`config.mk`:
```
export PLATFORM = asap7
export DESIGN_NAME = clk_en_scheduler_flat
export DESIGN_NICKNAME = d
export VERILOG_FILES = /design/src/rtl/clk_en_pkg.sv /design/src/rtl/clk_en_scheduler_if.sv /design/src/rtl/clk_en_channel.sv /design/src/rtl/clk_en_scheduler.sv /design/src/flat_wrapper.sv
export SDC_FILE = /design/constraint.sdc
export NUM_CORES = 1
export LEC_CHECK = 0
export BUFFER_PORTS_ARGS = -buffer_cell BUFx2_ASAP7_75t_R
export CORE_MARGIN = 1
export CORE_UTILIZATION = 57
export CORNER = BC
export DETAILED_ROUTE_END_ITERATION = 6
export GPL_TIMING_DRIVEN = 0
export PLACE_DENSITY_LB_ADDON = 0.25
export SLEW_MARGIN = 5
export SYNTH_ARGS = -nofsm -noshare
export SYNTH_HDL_FRONTEND = slang
export SYNTH_SLANG_ARGS = --single-unit
export TNS_END_PERCENT = 30
```
`constraint.sdc`:
```
# times in ps, capacitances in fF
create_clock -name in_clk -period 200 [get_ports in_clk]
set_input_delay 50 -clock in_clk [delete_from_list [all_inputs] [get_ports in_clk]]
set_output_delay 50 -clock in_clk [all_outputs]
set_load 1 [all_outputs]
```
`src/rtl/clk_en_pkg.sv`:
```
// Shared definitions for the clock-enable scheduler: config FSM encoding
// and the smallest legal divisor.
package clk_en_pkg;

  typedef enum logic [1:0] {
    ST_IDLE  = 2'd0,
    ST_WRITE = 2'd1,
    ST_ALIGN = 2'd2
  } cfg_state_e;

  localparam int DIV_MIN = 1;

endpackage

```
`src/rtl/clk_en_scheduler_if.sv`:
```
// Configuration valid/ready port of the clock-enable scheduler.
interface clk_en_scheduler_if #(
  parameter int CH_W      = 2,
  parameter int CNT_WIDTH = 16
);

  logic                 cfg_valid;
  logic                 cfg_ready;
  logic [CH_W-1:0]      cfg_ch;
  logic [CNT_WIDTH-1:0] cfg_div;
  logic                 cfg_align;
  logic                 cfg_err;

  modport master (
    output cfg_valid, cfg_ch, cfg_div, cfg_align,
    input  cfg_ready, cfg_err
  );

  modport slave (
    input  cfg_valid, cfg_ch, cfg_div, cfg_align,
    output cfg_ready, cfg_err
  );

endinterface

```
`src/rtl/clk_en_channel.sv`:
```
// One divide-by-N tick generator: divisor register, down-counter and
// registered clk_en pulse, restartable in phase by align.
module clk_en_channel #(
  parameter int CNT_WIDTH   = 16,
  parameter int DEFAULT_DIV = 2
) (
  input  logic                 in_clk,
  input  logic                 reset_n,
  input  logic                 enable,
  input  logic                 run,
  input  logic                 align,
  input  logic                 wr,
  input  logic [CNT_WIDTH-1:0] wr_div,
  output logic                 clk_en
);

  logic [CNT_WIDTH-1:0] div_r;
  logic [CNT_WIDTH-1:0] cnt_r;
  logic [CNT_WIDTH-1:0] reload_s;
  logic                 started_r;
  logic                 clk_en_r;

  assign reload_s = div_r - CNT_WIDTH'(1);
  assign clk_en   = clk_en_r;

  // Divisor register, written by the config FSM
  always_ff @(posedge in_clk or negedge reset_n) begin
    if (!reset_n) begin
      div_r <= CNT_WIDTH'(DEFAULT_DIV);
    end else if (wr) begin
      div_r <= wr_div;
    end
  end

  // Period counter; started_r marks the first active cycle since run rose so
  // that pausing enable resumes the interrupted period instead of reloading
  always_ff @(posedge in_clk or negedge reset_n) begin
    if (!reset_n) begin
      cnt_r     <= CNT_WIDTH'(0);
      started_r <= 1'b0;
      clk_en_r  <= 1'b0;
    end else if (!run) begin
      cnt_r     <= CNT_WIDTH'(0);
      started_r <= 1'b0;
      clk_en_r  <= 1'b0;
    end else if (!enable) begin
      clk_en_r  <= 1'b0;
    end else if (!started_r || align) begin
      cnt_r     <= reload_s;
      started_r <= 1'b1;
      clk_en_r  <= 1'b0;
    end else if (cnt_r == CNT_WIDTH'(0)) begin
      cnt_r     <= reload_s;
      clk_en_r  <= 1'b1;
    end else begin
      cnt_r     <= cnt_r - CNT_WIDTH'(1);
      clk_en_r  <= 1'b0;
    end
  end

endmodule

```
`src/rtl/clk_en_scheduler.sv`:
```
// Multi-channel clock-enable scheduler: NUM_CH programmable tick channels
// plus the config FSM that validates and applies divisor writes.
module clk_en_scheduler
  import clk_en_pkg::*;
#(
  parameter int NUM_CH      = 4,
  parameter int CNT_WIDTH   = 16,
  parameter int DEFAULT_DIV = 2,
  parameter int CH_W        = (NUM_CH > 1) ? $clog2(NUM_CH) : 1
) (
  input  logic                in_clk,
  input  logic                reset_n,
  input  logic                enable,
  input  logic [NUM_CH-1:0]   ch_run,
  clk_en_scheduler_if.slave   cfg,
  output logic                busy,
  output logic [NUM_CH-1:0]   clk_en
);

  localparam logic [CH_W:0] CH_LIMIT = (CH_W+1)'(NUM_CH);

  cfg_state_e           state_r;
  cfg_state_e           state_s;
  logic [CH_W-1:0]      hold_ch_r;
  logic [CNT_WIDTH-1:0] hold_div_r;
  logic                 hold_align_r;
  logic                 err_r;
  logic                 accept_s;
  logic                 bad_s;
  logic                 wr_s;
  logic                 align_s;
  logic [NUM_CH-1:0]    wr_ch_s;

  assign accept_s      = (state_r == ST_IDLE) && cfg.cfg_valid;
  assign bad_s         = (cfg.cfg_div < CNT_WIDTH'(DIV_MIN)) ||
                         ({1'b0, cfg.cfg_ch} >= CH_LIMIT);
  assign align_s       = (state_r == ST_ALIGN);
  assign cfg.cfg_ready = (state_r == ST_IDLE);
  assign cfg.cfg_err   = err_r;
  assign busy          = (state_r != ST_IDLE);

  // Next-state logic; err_r doubles as the "reject" flag during WRITE
  always_comb begin
    state_s = state_r;
    wr_s    = 1'b0;
    case (state_r)
      ST_IDLE: begin
        if (cfg.cfg_valid) begin
          state_s = ST_WRITE;
        end else begin
          state_s = ST_IDLE;
        end
      end
      ST_WRITE: begin
        if (err_r) begin
          state_s = ST_IDLE;
        end else if (hold_align_r) begin
          state_s = ST_ALIGN;
          wr_s    = 1'b1;
        end else begin
          state_s = ST_IDLE;
          wr_s    = 1'b1;
        end
      end
      ST_ALIGN: state_s = ST_IDLE;
      default:  state_s = ST_IDLE;
    endcase
  end

  // Channel write-strobe decode
  always_comb begin
    wr_ch_s = '0;
    for (int i = 0; i < NUM_CH; i++) begin
      wr_ch_s[i] = wr_s && (hold_ch_r == CH_W'(i));
    end
  end

  // FSM state, holding registers and the registered reject pulse
  always_ff @(posedge in_clk or negedge reset_n) begin
    if (!reset_n) begin
      state_r      <= ST_IDLE;
      hold_ch_r    <= CH_W'(0);
      hold_div_r   <= CNT_WIDTH'(0);
      hold_align_r <= 1'b0;
      err_r        <= 1'b0;
    end else begin
      state_r <= state_s;
      err_r   <= accept_s && bad_s;
      if (accept_s) begin
        hold_ch_r    <= cfg.cfg_ch;
        hold_div_r   <= cfg.cfg_div;
        hold_align_r <= cfg.cfg_align;
      end
    end
  end

  for (genvar g = 0; g < NUM_CH; g++) begin : g_ch
    clk_en_channel #(
      .CNT_WIDTH   (CNT_WIDTH),
      .DEFAULT_DIV (DEFAULT_DIV)
    ) u_ch (
      .in_clk  (in_clk),
      .reset_n (reset_n),
      .enable  (enable),
      .run     (ch_run[g]),
      .align   (align_s),
      .wr      (wr_ch_s[g]),
      .wr_div  (hold_div_r),
      .clk_en  (clk_en[g])
    );
  end

endmodule

```
`src/flat_wrapper.sv`:
```
// flat-port wrapper written by rule: the top's interface ports become plain ports
module clk_en_scheduler_flat import clk_en_pkg::*;
#(
  parameter int NUM_CH      = 4,
  parameter int CNT_WIDTH   = 16,
  parameter int DEFAULT_DIV = 2,
  parameter int CH_W        = (NUM_CH > 1) ? $clog2(NUM_CH) : 1
)
  (in_clk, reset_n, enable, ch_run, busy, clk_en, cfg_cfg_valid, cfg_cfg_ch, cfg_cfg_div, cfg_cfg_align, cfg_cfg_ready, cfg_cfg_err);
  clk_en_scheduler_if #(.CH_W(CH_W), .CNT_WIDTH(CNT_WIDTH)) cfg_i ();
  input  logic in_clk;
  input  logic reset_n;
  input  logic enable;
  input  logic [NUM_CH-1:0] ch_run;
  output logic busy;
  output logic [NUM_CH-1:0] clk_en;
  input wire logic [$bits(cfg_i.cfg_valid)-1:0] cfg_cfg_valid;
  input wire logic [$bits(cfg_i.cfg_ch)-1:0] cfg_cfg_ch;
  input wire logic [$bits(cfg_i.cfg_div)-1:0] cfg_cfg_div;
  input wire logic [$bits(cfg_i.cfg_align)-1:0] cfg_cfg_align;
  output wire logic [$bits(cfg_i.cfg_ready)-1:0] cfg_cfg_ready;
  output wire logic [$bits(cfg_i.cfg_err)-1:0] cfg_cfg_err;
  assign cfg_i.cfg_valid = cfg_cfg_valid;
  assign cfg_i.cfg_ch = cfg_cfg_ch;
  assign cfg_i.cfg_div = cfg_cfg_div;
  assign cfg_i.cfg_align = cfg_cfg_align;
  assign cfg_cfg_ready = cfg_i.cfg_ready;
  assign cfg_cfg_err = cfg_i.cfg_err;
  clk_en_scheduler #(.NUM_CH(NUM_CH), .CNT_WIDTH(CNT_WIDTH), .DEFAULT_DIV(DEFAULT_DIV), .CH_W(CH_W)) u_core (.in_clk(in_clk), .reset_n(reset_n), .enable(enable), .ch_run(ch_run), .cfg(cfg_i), .busy(busy), .clk_en(clk_en));
endmodule
```
# == After elaboration in Yosys (flattened, before gate mapping) ==
# Cells that the tools add are included.
# totals
register_bits,158
input_bits,27
out_inout_bits,7
word_cells,118
# classes
addsub,8
magnitude_cmp,1
eq_ne,13
mux,50
reduce_logical,25
# op_table
cell,n
16-bit 2-to-1 mux,16
16-bit by 1-bit subtractor with 16-bit output (second input constant),8
16-bit logical NOT,4
1-bit 2-to-1 mux,31
16-bit by 1-bit less-than comparator with 1-bit output (second input constant),1
2-bit by 1-bit inequality test with 1-bit output (second input constant),4
2-bit inequality test (second input constant),4
2-bit AND reduction,4
2-bit == test (second input constant),3
1-bit logical AND,6
2-bit by 1-bit == test with 1-bit output (second input constant),2
1-bit logical NOT,4
2-bit logical NOT,2
1-bit logical OR,4
2-bit 2-to-1 mux,2
2-bit case mux with 2 select lines,1
2-bit nonzero test,1

# == Logic depth before layout (Yosys ltp) ==
# logic_depth
word_depth,5
ltp_mapped,7
mapped_depth_nobuf,5

# == By module ==
# A second synthesis with hierarchy kept.
# unflattened
hier_cells,1019
hier_area_um2,146.748
# modules_own_cells
mod,instances,cells_per_inst,area_each_um2,seq_area_each_um2
clk_en_channel,4,229,32.805,12.889
clk_en_scheduler,1,103,15.528,8.340

# == Least setup slack after synthesis ==
# OpenSTA, ideal clock, no wires.
# synth_path
path_kind,register -> register
startpoint,register u_core.g_ch[1].u_ch.cnt_r[2]
endpoint,register u_core.g_ch[1].u_ch.cnt_r[13]
setup_time_ps,14.8
arrival_time_ps,205.7
t_required_ps,185.2
setup_slack_ps,-20.5
path_stages_with_launch,7
n_path_buf,1
synth_period_minus_slack_ps,220.5
cell_sequence,DFFASRHQNx1 -> AND5x2 -> AND5x2 -> OR2x2 -> BUFx4f -> OA21x2 -> OA31x2
# synth_via
elab_chain_cells,5
word_cells_on_any_way,6
cone_classes,add/sub: 1; mux: 4; reduce/logical: 1
# synth_lines
item,line_no,text
"start, declared",clk_en_channel.sv:18,logic [CNT_WIDTH-1:0] cnt_r;
"start signal, assigned",clk_en_channel.sv:49,cnt_r <= reload_s;
"start signal, assigned",clk_en_channel.sv:53,cnt_r <= reload_s;
"start signal, assigned",clk_en_channel.sv:56,cnt_r <= cnt_r - CNT_WIDTH'(1);
16-bit by 1-bit subtractor with 16-bit output or 16-bit logical NOT (tied branches),"clk_en_channel.sv:56, clk_en_channel.sv:52",
16-bit 2-to-1 mux (*),clk_en_channel.sv:52,end else if (cnt_r == CNT_WIDTH'(0)) begin
16-bit 2-to-1 mux (*),clk_en_channel.sv:48,end else if (!started_r || align) begin
16-bit 2-to-1 mux (*),clk_en_channel.sv:46,end else if (!enable) begin
16-bit 2-to-1 mux (*),clk_en_channel.sv:42,end else if (!run) begin
# Every way passes the cells marked *; elsewhere a longest branch is shown, timed or not. The select of a mux whose other input is x is not followed.
# A chain may end at the register's enable or synchronous reset.

# == Final worst setup path ==
# layout_path
startpoint,register u_core.state_r[1]
endpoint,output port busy
# layout_via
elab_chain_cells,1
# layout_lines
item,line_no,text
"start, declared",clk_en_scheduler.sv:22,cfg_state_e state_r;
"start signal, assigned",clk_en_scheduler.sv:87,state_r <= state_s;
2-bit nonzero test,clk_en_scheduler.sv:40,assign busy = (state_r != ST_IDLE);
"end, declared",flat_wrapper.sv:15,output logic busy;
# Every way passes these cells.

==> metrics.cfg <==
[outcome]
status=complete, but fails checks
failed_checks=setup timing

[setup_path]
critical_path_peak_fanout=3
timing.setup.critical_path_class=reg2out
ff2ff_setup_slack_ps=-10
worst_setup_path_start_kind=register
worstPathArrival_ps=161
r2r-start=u_core.g_ch[1].u_ch.cnt_r[11]
timing.critical_path.required_ps=150
worst_setup_path_end_kind=output pin
r2r.worst_path.cells=7
rr_endpoint=u_core.g_ch[1].u_ch.cnt_r[5]

[floorplan]
dieArea_um2=316.9
row_count=58
die_height_um=17.80
chipWidth_um=17.80
start_util_pct=57.65
floorplan.core_area_um2=246.9
io-pin-count=34

[hold_path]
hold_path_class=in2async

[timing]
report.final.setup_viol=47
finalHoldViolations=0
max_slew_margin_vs_limit_pct=68.13
final.min_clock_period_ps=211.0
report.final.slew_viol_count=0
min_period_over_period_pct=105.5
final_skew_ps=5.512
post-route-worst-setup-slack_ps=-10.98
unrepaired_setup_endpoints_after_global_routing=true
totalNegativeSetupSlack_ps=-210.7
fmax_mhz=4740
worstMarginPinSlew_ps=102.0

[detailed_routing]
drc=0
first_pass_drt_iterations=4
dr_total_vias=10750
routedLengthm2_um=1122
drt-wirelength-per-cell_um=2.275
detail_route.wirelength_um=3203
route.detailed.vias_per_inst=7.638
wl_m3_um=1615
first_iter_violations=213
final_antenna_net_count=0
wl_m4_um=431

[finish]
layout.filler_cells=1236
finalNonFillerCells=1408
insertedDiodeCount=0
drive_gt1_share_pct=37.85
layout.cell_area.non_filler_um2=173.1
areaGrowthSynthToFinish_pct=21.56
layout_net_count=1307

[clock_network]
worst_setup_hold_path_clk_slew_ps=13
cts_tree=done
h-tree-depth=4
clock_latency_ps=66
cts-root-to-sink-buffers=2
cts.sinks=158
cts.root.buffer_cell=BUFx4_ASAP7_75t_R
cts_inserted_buffers=17

[grt]
grt_overflow_total=0
use_m4_pct=3.605
grt_first_pass_wirelength_um=5000
largest_net_degree_at_the_start_of_global_routing=67
m2_track_utilization_from_global_routing_pct=29.57
grt_pass1_vias=9585
grtUsagem3_pct=24.72
globalRouteTotalUtil_pct=12.17
gr-max-usage-layer=M2

[placement]
place_hpwl_um=2110
placement.cell_area_um2=156.6
placement.setup.worst_slack_ps=-31.10
placement.io_buffers=31
placed_cells=1282
place_congestion=0.5864

[pwr]
max-vdd-ir-drop_uv=11080
power_leakage_nw=93.04
power.density_mw_per_mm2=35830
post-layout-total-power_mw=6.200

[synthesis]
post_synth_inst_count=976
postSynthRegisterBits=158
postSynth.asyncResetShare_pct=100.0
synth.lib_cells_used.distinct=39
cell_area_after_synthesis_um2=142.4
yosysSeqAreaShare_pct=42.07
syn_area_per_cell_um2=0.1459
yosysWarnings=1
ys.flop_type=DFFASRHQNx1_ASAP7_75t_R

[run]
cap_viol_max_count=0

## registers in the layout, summed over array words and instances (netlist names)
name / cells
u_core.hold_align_r: 1
u_core.state_r: 2
u_core.g_ch.u_ch.clk_en: 4
u_core.hold_div_r: 16
u_core.g_ch.u_ch.cnt_r: 64
u_core.g_ch.u_ch.started_r: 4
u_core.cfg.cfg_err: 1
u_core.hold_ch_r: 2
u_core.g_ch.u_ch.div_r: 64
## worst max-delay path, cell delays in order, from the launching register on
cell	delay [ps]
DFFASRHQNx1_ASAP7_75t_R	46
BUFx3_ASAP7_75t_R	18
AND2x4_ASAP7_75t_R	15
INVx2_ASAP7_75t_R	5
BUFx3_ASAP7_75t_R	12
## what timing repair did
item,4_1_cts,5_1_grt
resized for setup,43,25
hold buffers,18,0
gates cloned,0,0
hold endpoints to repair,22,0
pin swaps,17,21
setup endpoints to repair,123,117
setup buffers,65,14
## how the worst max path moves through the flow
stage                                 start                             to  slack [ps]  depth (start not counted)
6_report                  u_core.state_r[1]                           busy         -11                          4
5_1_grt                   u_core.state_r[1]                           busy         -18                          4
4_1_cts                   u_core.state_r[1]                           busy         -13                          4
3_5_place_dp                         enable  u_core.g_ch[3].u_ch.cnt_r[10]         -31                          5
3_3_place_gp                        reset_n   u_core.g_ch[1].u_ch.div_r[1]        -146                          1
2_1_floorplan  u_core.g_ch[1].u_ch.cnt_r[2]   u_core.g_ch[1].u_ch.cnt_r[4]         -12                          6
## synth_stat cells, types with 7 or more instances
cell                     instances  area, um^2
AND2x2_ASAP7_75t_R             107       9.360
BUFx2_ASAP7_75t_R               50       3.645
OR4x1_ASAP7_75t_R                7      0.7144
AND3x1_ASAP7_75t_R              54       4.724
AND5x1_ASAP7_75t_R              20       2.333
OA21x2_ASAP7_75t_R              38       3.878
OAI21x1_ASAP7_75t_R             15       1.750
OR2x2_ASAP7_75t_R                7      0.6124
NOR2x1_ASAP7_75t_R              36       3.149
AND4x1_ASAP7_75t_R              39       3.980
XOR2x2_ASAP7_75t_R               9       1.443
INVx1_ASAP7_75t_R               68       2.974
AO221x1_ASAP7_75t_R              7       1.021
AO32x1_ASAP7_75t_R              29       3.383
OA22x2_ASAP7_75t_R               9       1.312
NAND2x1_ASAP7_75t_R             40       3.499
OR3x1_ASAP7_75t_R               21       1.837
AOI21x1_ASAP7_75t_R             87       10.15
DFFASRHQNx1_ASAP7_75t_R        158       59.89
OA211x2_ASAP7_75t_R             11       1.283
BUFx3_ASAP7_75t_R                7      0.6124
AO21x1_ASAP7_75t_R              66       5.774
XNOR2x2_ASAP7_75t_R             49       7.859
## cell usage in the layout (no fill, tap or decap), types with 11 or more instances in the layout
| cell | count |
|---|---|
| NAND2x1_ASAP7_75t_R | 40 |
| BUFx2_ASAP7_75t_R | 75 |
| OA211x2_ASAP7_75t_R | 11 |
| XNOR2x2_ASAP7_75t_R | 49 |
| BUFx3_ASAP7_75t_R | 90 |
| OR3x1_ASAP7_75t_R | 20 |
| AND3x1_ASAP7_75t_R | 49 |
| BUFx10_ASAP7_75t_R | 16 |
| OAI21x1_ASAP7_75t_R | 15 |
| AND5x2_ASAP7_75t_R | 14 |
| AO21x1_ASAP7_75t_R | 62 |
| DFFASRHQNx1_ASAP7_75t_R | 158 |
| BUFx6f_ASAP7_75t_R | 15 |
| AOI21x1_ASAP7_75t_R | 87 |
| AND4x1_ASAP7_75t_R | 35 |
| NOR2x1_ASAP7_75t_R | 35 |
| TIEHIx1_ASAP7_75t_R | 158 |
| INVx1_ASAP7_75t_R | 66 |
| AO32x1_ASAP7_75t_R | 29 |
| OA21x2_ASAP7_75t_R | 38 |
| AND2x2_ASAP7_75t_R | 101 |
## layout make-up
cell class,instances,area [um^2],share of cell area [%]
Clock inverter,13,1.910,1.104
Clock buffer,18,3.601,2.081
Tap cell,116,3.383,1.955
Sequential cell,158,59.89,34.61
Inverter,68,3.003,1.736
Tie cell,158,6.911,3.994
Buffer,57,5.234,3.025
Timing Repair Buffer,130,11.50,6.648
Multi-Input combinational cell,690,77.61,44.85
## logic make-up (layout without fill, tap and decap cells)
family	Yosys count	in the layout	synth area share (%)
buffers and inverters	127	286	5.264
AO/OA/AOI/OAI	285	285	22.84
AND/OR/NAND/NOR	347	347	23.26
XOR/XNOR	58	58	6.534
other	1	158	0.03073
flip-flops	158	158	42.07
## per-stage QoR
stage / hold WS [ps] / util (%)
2_1_floorplan: 24.21 / -
3_3_place_gp: 39.83 / 63.14
3_5_place_dp: 40.78 / 63.41
4_1_cts: 8.608 / 69.20
5_1_grt: 7.814 / 70.08
6_report: 6.296 / 70.08
## layer usage
metal	vias to the layer above	share of wire, %
M7	-	0
M6	0	0
M5	0	1.1
M4	43	13
M3	852	50
M2	5936	35
M1	3923	-
## where the power goes
part	internal, mW	switching, mW
logic	1.67	1.33
registers	1.62	0.492
clock network	0.553	0.529
Note: power is estimated with default switching activity, not from simulation.
